$ cat config.mk
export PLATFORM = asap7
export DESIGN_NAME = pipe_hazard_ctrl
export DESIGN_NICKNAME = d
export VERILOG_FILES = /design/src/rtl/pipe_hazard_ctrl_pkg.sv /design/src/rtl/pipe_hazard_ctrl_hz_scoreboard.sv /design/src/rtl/pipe_hazard_ctrl.sv
export SDC_FILE = /design/constraint.sdc
export NUM_CORES = 1
export LEC_CHECK = 0
export ABC_AREA = 0
export BUFFER_PORTS_ARGS = -buffer_cell BUFx3_ASAP7_75t_R
export CORE_MARGIN = 1.2
export CORE_UTILIZATION = 55
export CORNER = BC
export CTS_BUF_LIST = BUFx2_ASAP7_75t_R BUFx4_ASAP7_75t_R BUFx8_ASAP7_75t_R
export DETAILED_ROUTE_END_ITERATION = 8
export PLACE_DENSITY = 0.76
export SLEW_MARGIN = 20
export SYNTH_ARGS = -nofsm -noshare
export SYNTH_HDL_FRONTEND = slang
export SYNTH_SLANG_ARGS = --single-unit
$ cat constraint.sdc
# times in ps, capacitances in fF
create_clock -name I_CLOCK -period 380 [get_ports I_CLOCK]
set_input_delay 38 -clock I_CLOCK [delete_from_list [all_inputs] [get_ports I_CLOCK]]
set_output_delay 38 -clock I_CLOCK [all_outputs]
set_load 10 [all_outputs]
$ cat src/rtl/pipe_hazard_ctrl_pkg.sv
// Shared definitions for the pipeline hazard controller: register-index width
// and FSM state encodings.
package pipe_hazard_ctrl_pkg;

   localparam int REG_IDX_W = 4;
   localparam int NUM_REGS  = 1 << REG_IDX_W;

   typedef enum logic [1:0] {
      ST_RUN    = 2'd0,
      ST_FLUSH  = 2'd1,
      ST_GSTALL = 2'd2,
      ST_UNUSED = 2'd3
   } state_t;

endpackage

$ cat src/rtl/pipe_hazard_ctrl_hz_scoreboard.sv
// Per-register and condition-code in-flight counters. Incremented on issue,
// decremented on retire; the pending flags are registered alongside the counts.
module hz_scoreboard
   import pipe_hazard_ctrl_pkg::*;
#(
   parameter int CNT_WIDTH = 2
) (
   input  logic                          clk,
   input  logic                          rst,
   input  logic                          issue,
   input  logic                          issue_reg_wen,
   input  logic                          issue_cc_wen,
   input  logic [REG_IDX_W-1:0]          issue_idx,
   input  logic                          retire,
   input  logic                          retire_reg_wen,
   input  logic                          retire_cc_wen,
   input  logic [REG_IDX_W-1:0]          retire_idx,
   output logic [NUM_REGS*CNT_WIDTH-1:0] counts,
   output logic [CNT_WIDTH-1:0]          cc_count,
   output logic [NUM_REGS-1:0]           pending,
   output logic                          cc_pending
);

   logic [CNT_WIDTH-1:0] cnt_q [NUM_REGS];
   logic [CNT_WIDTH-1:0] cnt_d [NUM_REGS];
   logic [CNT_WIDTH-1:0] cc_d;

   // A same-cycle issue and retire cancel; a retire at zero is dropped.
   function automatic logic [CNT_WIDTH-1:0] step(input logic [CNT_WIDTH-1:0] cur,
                                                 input logic inc, input logic dec);
      if (inc && !dec)
         return cur + 1'b1;
      if (dec && !inc && cur != '0)
         return cur - 1'b1;
      return cur;
   endfunction

   always_comb begin
      for (int r = 0; r < NUM_REGS; r++) begin
         cnt_d[r] = step(cnt_q[r],
                         issue && issue_reg_wen && (issue_idx == r[REG_IDX_W-1:0]),
                         retire && retire_reg_wen && (retire_idx == r[REG_IDX_W-1:0]));
      end
      cc_d = step(cc_count, issue && issue_cc_wen, retire && retire_cc_wen);
   end

   always_comb begin
      counts = '0;
      for (int r = 0; r < NUM_REGS; r++)
         counts[r*CNT_WIDTH +: CNT_WIDTH] = cnt_q[r];
   end

   always_ff @(negedge clk) begin
      if (rst) begin
         for (int r = 0; r < NUM_REGS; r++)
            cnt_q[r] <= '0;
         cc_count   <= '0;
         pending    <= '0;
         cc_pending <= 1'b0;
      end else begin
         for (int r = 0; r < NUM_REGS; r++) begin
            cnt_q[r]   <= cnt_d[r];
            pending[r] <= |cnt_d[r];
         end
         cc_count   <= cc_d;
         cc_pending <= |cc_d;
      end
   end

endmodule

$ cat src/rtl/pipe_hazard_ctrl.sv
// Pipeline hazard controller: branch-flush / GPU-stall FSM plus data-hazard
// stall generation on top of the in-flight register scoreboard.
module pipe_hazard_ctrl
   import pipe_hazard_ctrl_pkg::*;
#(
   parameter int FLUSH_CYCLES = 2,
   parameter int CNT_WIDTH    = 2
) (
   input  logic                 I_CLOCK,
   input  logic                 I_RESET,
   input  logic                 I_LOCK,
   input  logic                 I_DE_Valid,
   input  logic [REG_IDX_W-1:0] I_DE_Src1Idx,
   input  logic [REG_IDX_W-1:0] I_DE_Src2Idx,
   input  logic                 I_DE_Src1Used,
   input  logic                 I_DE_Src2Used,
   input  logic [REG_IDX_W-1:0] I_DE_DestRegIdx,
   input  logic                 I_DE_RegWEn,
   input  logic                 I_DE_CCWEn,
   input  logic                 I_DE_ReadsCC,
   input  logic                 I_BranchAddrSelect_Signal,
   input  logic                 I_GPUStallSignal,
   input  logic                 I_WB_Valid,
   input  logic                 I_WB_RegWEn,
   input  logic                 I_WB_CCWEn,
   input  logic [REG_IDX_W-1:0] I_WB_DestRegIdx,
   output logic                 O_DEStall_Signal,
   output logic                 O_Flush,
   output logic [1:0]           O_State,
   output logic [NUM_REGS-1:0]  O_PendingRegMask,
   output logic                 O_CCPending
);

   localparam logic [CNT_WIDTH-1:0] CNT_MAX    = '1;
   localparam logic [2:0]           FLUSH_LOAD = 3'(FLUSH_CYCLES);

   state_t                       state_q, state_d;
   logic [2:0]                   fcnt_q, fcnt_d;
   logic                         flush_q;
   logic                         hazard, issue;
   logic [NUM_REGS*CNT_WIDTH-1:0] counts;
   logic [CNT_WIDTH-1:0]         cc_count;
   logic [CNT_WIDTH-1:0]         cnt [NUM_REGS];

   always_comb begin
      for (int r = 0; r < NUM_REGS; r++)
         cnt[r] = counts[r*CNT_WIDTH +: CNT_WIDTH];
   end

   // Sources must not be in flight; a destination counter at max cannot take another write.
   always_comb begin
      hazard = I_DE_Valid &
               ((I_DE_Src1Used & (cnt[I_DE_Src1Idx] != '0)) |
                (I_DE_Src2Used & (cnt[I_DE_Src2Idx] != '0)) |
                (I_DE_ReadsCC  & (cc_count != '0)) |
                (I_DE_RegWEn   & (cnt[I_DE_DestRegIdx] == CNT_MAX)) |
                (I_DE_CCWEn    & (cc_count == CNT_MAX)));
      O_DEStall_Signal = I_RESET | hazard | (state_q == ST_GSTALL) |
                         I_GPUStallSignal | ~I_LOCK;
      issue = I_DE_Valid & I_LOCK & ~O_DEStall_Signal &
              (state_q == ST_RUN) & ~I_BranchAddrSelect_Signal;
   end

   always_comb begin
      state_d = state_q;
      fcnt_d  = fcnt_q;
      case (state_q)
         ST_RUN: begin
            if (I_BranchAddrSelect_Signal) begin
               state_d = ST_FLUSH;
               fcnt_d  = FLUSH_LOAD;
            end else if (I_GPUStallSignal) begin
               state_d = ST_GSTALL;
            end
         end
         ST_FLUSH: begin
            fcnt_d = fcnt_q - 1'b1;
            if (fcnt_q <= 3'd1) begin
               fcnt_d  = 3'd0;
               state_d = I_GPUStallSignal ? ST_GSTALL : ST_RUN;
            end
         end
         ST_GSTALL: begin
            if (!I_GPUStallSignal)
               state_d = ST_RUN;
         end
         default: begin
            state_d = ST_RUN;
            fcnt_d  = 3'd0;
         end
      endcase
   end

   always_ff @(negedge I_CLOCK) begin
      if (I_RESET) begin
         state_q <= ST_RUN;
         fcnt_q  <= 3'd0;
         flush_q <= 1'b0;
      end else begin
         state_q <= state_d;
         fcnt_q  <= fcnt_d;
         flush_q <= (state_d == ST_FLUSH);
      end
   end

   assign O_Flush = flush_q;
   assign O_State = state_q;

   hz_scoreboard #(.CNT_WIDTH(CNT_WIDTH)) u_scoreboard (
      .clk            (I_CLOCK),
      .rst            (I_RESET),
      .issue          (issue),
      .issue_reg_wen  (I_DE_RegWEn),
      .issue_cc_wen   (I_DE_CCWEn),
      .issue_idx      (I_DE_DestRegIdx),
      .retire         (I_WB_Valid),
      .retire_reg_wen (I_WB_RegWEn),
      .retire_cc_wen  (I_WB_CCWEn),
      .retire_idx     (I_WB_DestRegIdx),
      .counts         (counts),
      .cc_count       (cc_count),
      .pending        (O_PendingRegMask),
      .cc_pending     (O_CCPending)
   );

endmodule
==> summary.md, run 1 <==
| Metric | Value |
|---|---|
| Outcome | finished with violations |
| Failing checks | setup timing |
| H-tree depth | 2 |
| Core box area | 130 µm² |
| Number of cells in the finished layout apart from fillers | 895 |
| Vias per inst | 7.85 |
| Crit-path slowest cell | DFFLQNx2 |
| Number of optimization iterations in the first detailed-route pass | 4 |
| Clock insertion delay at the later pin of the skew report | ~48 ps |
| Pin count of the biggest net entering global routing | 52 |
| Slew margin rel. | 0.532 |
| Number of top-level pins | 51 |
| Class of the worst hold path | reg2reg |
| Worst endpoint data arrival time | 466 ps |
| Antenna cells | 0 |
| Area used by multi-input combinational logic | roughly 50 µm² |
| Sum of routed wire length over all layers | 1960 µm |
| Max rail drop VDD | 2480 µV |
| TritonCTS clock tree | built |
| Final standard cell utilization of the core | 0.720 |
| Vertical extent of the die | around 14 µm |
| Fin nets | 840 |
| CP peak stage delay | ~56 ps |
| Sequential-to-total area share from yosys stat | 0.225 |
| Die outline area | 193 µm² |
| Critical path endpoint category | output port |
| Critical-path maximum fanout | 7 |
| Power density of the placed cells | between 5000 and 6000 nW/µm² |
| Start point of the critical path | u_scoreboard.cnt_q[0][6]$_SDFF_NP0_ |
| CP Launch Type | flip-flop |
| Syn_area_per_cell | about 0.11 µm² |
| Distinct cell type count of the synthesized netlist | 37 |
| Synthesis warning total | 1 |
| Sequential standard cell area | ~16 µm² |
| DRT iter0 DRCs | around 150 |
| Net count after synthesis | 680 |
| WS Path Type | reg2out |
| Clock buffer count from CTS | 5 |
| Hold Violations, Final | 0 |
| Fraction of final layout cells sized beyond drive strength 1 | 0.430 |
| Setup violators final | 52 |
| Horizontal extent of the die | 13.9 µm |
| Required @ worst endpoint | 342 ps |
| Via count of the first global-routing pass | approximately 6.5k |
| Slew at the pin closest to its max-slew limit | 150 ps |
| Via count of the routed design | approximately 7.0k |
| Netlist area before placement | slightly above 70 µm² |
| Clock Pin Slew Worst Setup and Hold Paths | between 20 and 25 ps |
| Layout area overhead | 28.6% |
| RSZ-0062 raised after global routing | true |
| Detailed-placement wirelength estimate | 1440 µm |
| Number of maximum-capacitance violations | 0 |
| Initial core utilization | 0.560 |
| Final antenna-violating net count | 0 |
| LEAKAGE | approximately 70 nW |
| Cell type group with the largest total delay on the critical path | compound AO/OA/AOI/OAI gates |
| Grt total ovfl | 0 |
| Number of design rule violations left after detail routing | 0 |
| Input/output buffers | 50 |
| Hold slack final | 47.7 ps |
| Worst Setup Slack post-DPL | -95.0 ps |
| Worst clock skew | around 3.1 ps |
| Sum of negative setup slack | -2050 ps |
| RR Startpoint | u_scoreboard.cnt_q[1][4]$_SDFF_NP0_ |
| Number of synthesized register bits | 56 |
| Root Buffer | BUFx4 |
| Max Buffers Root-to-Sink | 2 |
| Global-route wire length before repair | 3080 µm |
| Worst Hold Launch | fcnt_q[2]$_SDFFE_NP0P_ |
| Instance count of the mapped netlist | between 600 and 700 |
| Total buffers and inverters traversed by the critical path | 2 |
| Detailed-route wire length per cell | 2.19 µm |
| Final Max Tran Viols | 0 |
| GPL Wtd Cong | about 0.61 |
| # rows | 42 |
| Clock tree sinks | between 50 and 60 |
| Worst Setup Slack, final | -124 ps |
| Fillcell total | approximately 690 |
| Ordered cell list for the critical path | NAND2x1 -> OA211x2 -> OR3x1 -> AND4x1 -> OA21x2 -> BUFx6f -> OR3x1 -> AO221x2 -> BUFx6f |
| Placed cell count | roughly 860 |
| Tot GR Track Use | 0.121 |
[final timing paths]
check | cells past startpoint | slack [ps] | endpoint
worst max-delay path | 9 | -124 | O_DEStall_Signal
worst min-delay path | 1 | 48 | fcnt_q[2]$_SDFFE_NP0P_
worst max register to register | 12 | 86 | u_scoreboard.pending[1]$_SDFF_NP0_
worst min register to register | 1 | 48 | fcnt_q[2]$_SDFFE_NP0P_
[through the flow]
step / total power, mW / cell area [µm²]
finish: 0.482 / 93.5
global route: 0.491 / 93.5
CTS: 0.478 / 92.3
detailed placement: 0.354 / 88.3
global placement: 0.353 / 88.3
floorplan: 0.318 / 74.1
[synth_stat cells, drive strengths merged]
| cell | instances | area share |
|---|---|---|
| AND2 | 35 | 0.042 |
| AND3 | 32 | 0.039 |
| AND4 | 27 | 0.038 |
| AND5 | 22 | 0.038 |
| AO21 | 54 | 0.065 |
| AO22 | 1 | 0.0018 |
| AO221 | 3 | 0.0062 |
| AO32 | 4 | 0.0064 |
| AOI21 | 25 | 0.040 |
| AOI211 | 8 | 0.019 |
| AOI22 | 2 | 0.0040 |
| AOI221 | 1 | 0.0028 |
| BUF | 56 | 0.064 |
| DFFLQN | 56 | 0.22 |
| INV | 70 | 0.043 |
| MAJ | 6 | 0.011 |
| NAND2 | 60 | 0.072 |
| NAND3 | 4 | 0.0088 |
| NOR2 | 24 | 0.029 |
| NOR3 | 6 | 0.013 |
| OA21 | 22 | 0.031 |
| OA211 | 26 | 0.042 |
| OA22 | 2 | 0.0040 |
| OA31 | 4 | 0.012 |
| OA33 | 5 | 0.010 |
| OAI21 | 6 | 0.0096 |
| OR2 | 5 | 0.0060 |
| OR3 | 23 | 0.028 |
| OR4 | 36 | 0.051 |
| OR5 | 25 | 0.040 |
[layout by cell type (no fill, tap or decap), types with 3 or more instances in the layout]
| cell | synthesis | layout |
|---|---|---|
| OR4x1 | 36 | 35 |
| OR3x1 | 23 | 21 |
| AND4x2 | 1 | 3 |
| OA211x2 | 26 | 26 |
| NAND2x2 | 0 | 5 |
| BUFx6f | 5 | 29 |
| BUFx3 | 7 | 169 |
| BUFx4 | 0 | 5 |
| AOI211x1 | 8 | 8 |
| AND4x1 | 26 | 24 |
| OR2x2 | 5 | 5 |
| MAJx2 | 6 | 6 |
| OA21x2 | 22 | 22 |
| BUFx4f | 2 | 3 |
| AO21x1 | 54 | 54 |
| BUFx12f | 0 | 6 |
| AND3x1 | 32 | 32 |
| NOR3x1 | 6 | 5 |
| OA31x2 | 4 | 4 |
| NAND3x1 | 4 | 4 |
| INVx2 | 0 | 7 |
| DFFLQNx2 | 0 | 4 |
| NAND2x1 | 60 | 55 |
| AO32x1 | 4 | 4 |
| NOR2x1 | 24 | 23 |
| AND2x2 | 35 | 33 |
| INVx1 | 69 | 63 |
| DFFLQNx1 | 56 | 52 |
| OA33x2 | 5 | 5 |
| OAI21x1 | 6 | 7 |
| AOI21x1 | 25 | 25 |
| OR5x1 | 25 | 25 |
| AND5x1 | 21 | 20 |
[worst reg2reg max path: cells and delay by family, from the launching register on]
kind | cells | stage delay (ps)
AO/OA/AOI/OAI | 4 | 105
flip-flops | 1 | 51
buffers and inverters | 4 | 80
AND/OR/NAND/NOR | 4 | 49
[repair_timing]
item / 4_1_cts / 5_1_grt
pin swaps: 24 / 30
hold buffers: 0 / 0
cloned: 5 / 0
setup buffers: 12 / 7
hold endpoints to repair: 0 / 0
setup endpoints to repair: 52 / 54
gates resized for setup: 44 / 14
[layout make-up]
| cell class | instances | area share |
|---|---|---|
| Tap cell | 84 | 0.0262 |
| Multi-Input combinational cell | 469 | 0.531 |
| Clock buffer | 6 | 0.00733 |
| Timing Repair Buffer | 208 | 0.225 |
| Sequential cell | 56 | 0.175 |
| Clock inverter | 2 | 0.00125 |
| Inverter | 70 | 0.0345 |
[report_power, final]
part | switching, mW | internal (mW)
sequential | 0.00197 | 0.220
clock | 0.0745 | 0.0455
combinational | 0.0739 | 0.0654
[per-layer routing]
metal	track usage	wire length, µm
M7	0	0
M6	0	0
M5	0.0252	47
M4	0.0280	249
M3	0.260	1000
M2	0.269	663
[flip-flops by register name, summed over array words and instances, names as in the netlist]
register,cells
u_scoreboard.pending,16
u_scoreboard.cnt_q,32
O_Flush,1
fcnt_q,3
u_scoreboard.cc_pending,1
O_State,1
u_scoreboard.cc_count,2
[cells by family after synthesis]
| family | synth area share |
|---|---|
| AOI/OAI and AO/OA | 0.254 |
| adders and majority gates | 0.0108 |
| buffers and inverters | 0.106 |
| DFF | 0.225 |
| and+or+nand+nor | 0.404 |
Note: power is estimated with default switching activity, not from simulation.
==> inputs of run 2 (changes only) <==
- RECOVER_POWER: default -> 100
- SLEW_MARGIN: 20 -> 25
==> summary.md, run 2 (synthesis results as in run 1) <==
| Metric | Value |
|---|---|
| Outcome | finished with violations |
| Failing checks | setup timing |
| Tot GR Track Use | 0.121 |
| WS Path Type | reg2out |
| Detailed-route wire length per cell | around 2.2 µm |
| Grt total ovfl | 0 |
| Worst Hold Launch | fcnt_q[2]$_SDFFE_NP0P_ |
| Via count of the routed design | around 7.1k |
| Hold slack final | approximately 48 ps |
| Input/output buffers | 50 |
| Max Buffers Root-to-Sink | 2 |
| # rows | 42 |
| Initial core utilization | 0.560 |
| Commonest non-fill, non-tap cells in the layout | 150 x BUFx3, 64 x INVx1, 55 x NAND2x1 |
| Antenna cells | 0 |
| Hold Violations, Final | 0 |
| CP peak stage delay | between 50 and 60 ps |
| Fillcell total | 700 |
| Routed wire length on M4 | around 250 µm |
| Class of the worst hold path | reg2reg |
| RSZ-0062 raised after global routing | true |
| Required @ worst endpoint | ~340 ps |
| RR Startpoint | u_scoreboard.cnt_q[1][4]$_SDFF_NP0_ |
| Number of maximum-capacitance violations | 0 |
| Vias per inst | 7.90 |
| Global-route wire length before repair | slightly above 3000 µm |
| Via count of the first global-routing pass | approximately 6.5k |
| M2 layer wirelength in the final routing | about 670 µm |
| TritonCTS clock tree | built |
| Detailed-placement wirelength estimate | between 1000 and 1500 µm |
| Final Max Tran Viols | 0 |
| Commonest non-fill, non-tap cell in the layout | BUFx3 |
| Number of optimization iterations in the first detailed-route pass | 4 |
| Largest registers ranked by flip-flop count | u_scoreboard.cnt_q x32, u_scoreboard.pending x16, fcnt_q x3 |
| Placement-stage cell area | just under 90 µm² |
| Number of design rule violations left after detail routing | 0 |
| Fraction of final layout cells sized beyond drive strength 1 | 0.429 |
| Number of buffers inserted for hold repair after clock tree synthesis | 0 |
| Worst endpoint data arrival time | 466 ps |
| Cells on Worst Hold Path | 1 |
| Clock insertion delay at the later pin of the skew report | around 48 ps |
| Sequential standard cell area | roughly 16 µm² |
| Critical-path maximum fanout | 6 |
| Ordered cell list for the critical path | NAND2x2 -> OA211x2 -> OA33x2 -> AND2x4 -> OA21x2 -> BUFx6f -> OR3x1 -> AO221x2 -> BUFx6f |
| Final Total Pwr | 0.481 mW |
| Horizontal extent of the die | roughly 14 µm |
| Clock Pin Slew Worst Setup and Hold Paths | roughly 21 ps |
| Die outline area | between 150 and 200 µm² |
| Fin nets | 840 |
| Min-Delay Endpoint | fcnt_q[2]$_SDFFE_NP0P_ |
| GPL Wtd Cong | between 0.6 and 0.7 |
| Slew at the pin closest to its max-slew limit | between 200 and 250 ps |
| Final standard cell utilization of the core | 0.716 |
| Worst Setup Slack post-DPL | -95.0 ps |
| H-tree depth | 2 |
| Clock buffer count from CTS | 5 |
| Layout area overhead | 27.9% |
| Worst Setup Slack, final | -124 ps |
| Final antenna-violating net count | 0 |
| Setup violators final | 52 |
| Slew margin rel. | 0.360 |
| Max rail drop VDD | about 2500 µV |
| Number of top-level pins | just over 50 |
| CP Launch Type | flip-flop |
| DRT iter0 DRCs | 210 |
| FF-to-FF End | u_scoreboard.pending[1]$_SDFF_NP0_ |
| Reg with most FFs | u_scoreboard.cnt_q |
| Clock tree sinks | 56 |
| Root Buffer | BUFx4 |
| Power density of the placed cells | just over 5000 nW/µm² |
| LEAKAGE | slightly above 70 nW |
| Vertical extent of the die | ~14 µm |
| Pin count of the biggest net entering global routing | 52 |
| Area used by multi-input combinational logic | ~50 µm² |
| Sum of negative setup slack | -2042 ps |
| Worst clock skew | roughly 3.2 ps |
| Number of cells on the worst reg-to-reg path | 12 |
| Start point of the critical path | u_scoreboard.cnt_q[0][7]$_SDFF_NP0_ |
| Sum of routed wire length over all layers | just under 2000 µm |
| Post-route cell area | just over 90 µm² |
| Placed cell count | about 860 |
| Core box area | approximately 130 µm² |
| Number of cells in the finished layout apart from fillers | just under 900 |
| Most used cell, CP | BUFx6f |
| Max FFs per register | 32 |
| Wire length on M3 | 1000 µm |
| Critical path endpoint category | output port |
| Crit-path slowest cell | DFFLQNx2 |
| Setup slack of the most critical reg-to-reg path | 86 ps |
run 2: final cells by class:
type,instances,share of cell area
Clock buffer,6,0.00737
Clock inverter,2,0.00126
Inverter,70,0.0340
Multi-Input combinational cell,469,0.534
Sequential cell,56,0.176
Tap cell,84,0.0264
Timing Repair Buffer,208,0.221
run 2: report_power, final:
part | switching, mW | internal (mW) | leakage (nW)
logic | 0.0737 | 0.0644 | 61.2
registers | 0.00197 | 0.220 | 9.41
clock network | 0.0747 | 0.0455 | 0.598
run 2: how the worst max path moves through the flow:
stage,depth (start not counted),slack [ps],to
finish,9,-124,O_DEStall_Signal
global route,9,-129,O_DEStall_Signal
CTS,8,-122,O_DEStall_Signal
detailed placement,10,-95,u_scoreboard.cnt_q[2][2]$_SDFF_NP0_
global placement,10,-93,u_scoreboard.cnt_q[2][2]$_SDFF_NP0_
floorplan,10,-94,O_DEStall_Signal
run 2: routing by layer:
| metal | global-route usage | up-vias | share of wire |
|---|---|---|---|
| M7 | 0 | - | 0 |
| M6 | 0 | 0 | 0 |
| M5 | 0.0252 | 0 | 0.025 |
| M4 | 0.0280 | 62 | 0.13 |
| M3 | 0.260 | 561 | 0.51 |
| M2 | 0.269 | 3732 | 0.34 |
| M1 | - | 2719 | - |
run 2: repair_timing:
item / in CTS / in global routing
setup buffers: 12 / 7
pin swaps: 24 / 30
gates cloned: 5 / 0
gates resized for setup: 44 / 14
endpoints found under the hold margin: 0 / 0
endpoints found under the setup margin: 52 / 54
run 2: worst max-delay path, delay by kind of cell, from the launching register on:
family,cells,cell delay [ps]
compound gates,4,96
buf+inv,2,31
flops,1,55
simple gates,3,43
==> inputs of run 3 (changes only) <==
- clock period: 380 -> 480 ps (I/O delays scaled with it)
==> summary.md, run 3 (synthesis results as in run 1) <==
| Metric | Value |
|---|---|
| Critical-path maximum fanout | 4 |
| Largest registers ranked by flip-flop count | u_scoreboard.cnt_q x32, u_scoreboard.pending x16, fcnt_q x3 |
| Vertical extent of the die | 13.9 µm |
| # rows | 42 |
| Placement-stage cell area | 85.1 µm² |
| Fin nets | a little over 800 |
| Sum of routed wire length over all layers | between 1500 and 2000 µm |
| Clock insertion delay at the later pin of the skew report | between 40 and 50 ps |
| Placed cell count | 834 |
| Global-route wire length before repair | approximately 2900 µm |
| Reg with most FFs | u_scoreboard.cnt_q |
| Setup violators final | 40 |
| Worst endpoint data arrival time | slightly above 500 ps |
| Number of top-level pins | 51 |
| Clock Pin Slew Worst Setup and Hold Paths | about 25 ps |
| Slew at the pin closest to its max-slew limit | ~210 ps |
| Detailed-route wire length per cell | roughly 2.2 µm |
| Wire length on M3 | between 900 and 1000 µm |
| Horizontal extent of the die | between 10 and 15 µm |
| Class of the worst hold path | reg2reg |
| Commonest non-fill, non-tap cell in the layout | BUFx3 |
| H-tree depth | 2 |
| Final antenna-violating net count | 0 |
| Worst clock skew | 4.68 ps |
| Hold slack final | about 48 ps |
| Sum of negative setup slack | -661 ps |
| Post-route cell area | 89.8 µm² |
| Required @ worst endpoint | approximately 430 ps |
| Failing checks | setup timing |
| DRT iter0 DRCs | roughly 150 |
| RSZ-0062 raised after global routing | true |
| Worst Setup Slack, final | -86.3 ps |
| Final Max Tran Viols | 0 |
| LEAKAGE | about 68 nW |
| Number of cells in the finished layout apart from fillers | between 800 and 900 |
| Initial core utilization | 0.560 |
| GPL Wtd Cong | 0.637 |
| Routed wire length on M4 | ~230 µm |
| Tot GR Track Use | 0.113 |
| Layout area overhead | 23.5% |
| Antenna cells | 0 |
| Hold Violations, Final | 0 |
| Pin count of the biggest net entering global routing | between 50 and 60 |
| Commonest non-fill, non-tap cells in the layout | 126 x BUFx3, 65 x INVx1, 57 x NAND2x1 |
| Outcome | finished with violations |
| Max FFs per register | 32 |
| TritonCTS clock tree | built |
| Via count of the routed design | about 7k |
| Root Buffer | BUFx4 |
| Number of design rule violations left after detail routing | 0 |
| Via count of the first global-routing pass | 6081 |
| Max rail drop VDD | ~2000 µV |
| Detailed-placement wirelength estimate | 1400 µm |
| WS Path Type | reg2out |
| Vias per inst | between 7 and 8 |
| Number of optimization iterations in the first detailed-route pass | 4 |
| M2 layer wirelength in the final routing | around 670 µm |
| Max Buffers Root-to-Sink | 2 |
| CP Launch Type | flip-flop |
| Core box area | about 130 µm² |
| Input/output buffers | 50 |
| Power density of the placed cells | between 4000 and 5000 nW/µm² |
| Worst Setup Slack post-DPL | -57.6 ps |
| Fraction of final layout cells sized beyond drive strength 1 | 0.399 |
| Die outline area | 193 µm² |
| Critical path endpoint category | output port |
| Clock tree sinks | 56 |
| Grt total ovfl | 0 |
| Clock buffer count from CTS | 5 |
| Slew margin rel. | 0.337 |
| Number of maximum-capacitance violations | 0 |
run 3: where the power goes:
part / leakage, nW / internal (mW) / switching, mW
Clock: 0.598 / 0.0360 / 0.0590
Sequential: 9.32 / 0.175 / 0.00157
Combinational: 57.7 / 0.0489 / 0.0581
run 3: what timing repair did:
| action | 4_1_cts | 5_1_grt |
|---|---|---|
| endpoints found under the setup margin | 14 | 29 |
| setup buffers | 6 | 13 |
| hold buffers | 0 | 0 |
| pin swaps | 10 | 34 |
| gates resized for setup | 10 | 35 |
| gates cloned | 0 | 8 |
run 3: routing by layer:
layer / track usage / share of wire / vias to the layer above
M4: 0.0307 / 0.12 / 60
M1: - / - / 2665
M7: 0 / 0 / -
M5: 0.0235 / 0.024 / 0
M3: 0.239 / 0.50 / 531
M2: 0.252 / 0.35 / 3617
M6: 0 / 0 / 0
run 3: cell type report:
class | instances | area [µm²]
Sequential cell | 56 | 16.4
Multi-Input combinational cell | 468 | 49.2
Fill cell | 706 | 40.1
Tap cell | 84 | 2.45
Clock inverter | 2 | 0.117
Timing Repair Buffer | 183 | 17.8
Clock buffer | 6 | 0.685
Inverter | 70 | 3.19
run 3: worst paths after layout:
check	start	endpoint	slack (ps)	cells after the start
setup reg to reg	u_scoreboard.cnt_q[1][3]$_SDFF_NP0_	u_scoreboard.cnt_q[2][6]$_SDFF_NP0_	178	11
setup / recovery	u_scoreboard.cnt_q[1][3]$_SDFF_NP0_	O_DEStall_Signal	-86	9
hold / removal	fcnt_q[2]$_SDFFE_NP0P_	fcnt_q[2]$_SDFFE_NP0P_	48	1
hold reg to reg	fcnt_q[2]$_SDFFE_NP0P_	fcnt_q[2]$_SDFFE_NP0P_	48	1
run 3: worst max-delay path, stage by stage, from the launching register on:
cell and delay (ps):
DFFLQNx2 52, BUFx6f 16, NAND3x1 5, OA211x2 26, OR4x1 23, AND4x2 14
AO221x2 29, OR3x1 21, AO221x2 24, BUFx6f 17
run 3: through the flow:
| step | total power [mW] | util |
|---|---|---|
| after CTS | 0.367 | 0.669 |
| after global routing | 0.386 | 0.691 |
| final | 0.378 | 0.691 |
| after floorplan | 0.252 | - |
| after global placement | 0.273 | 0.656 |
| after detailed placement | 0.275 | 0.656 |
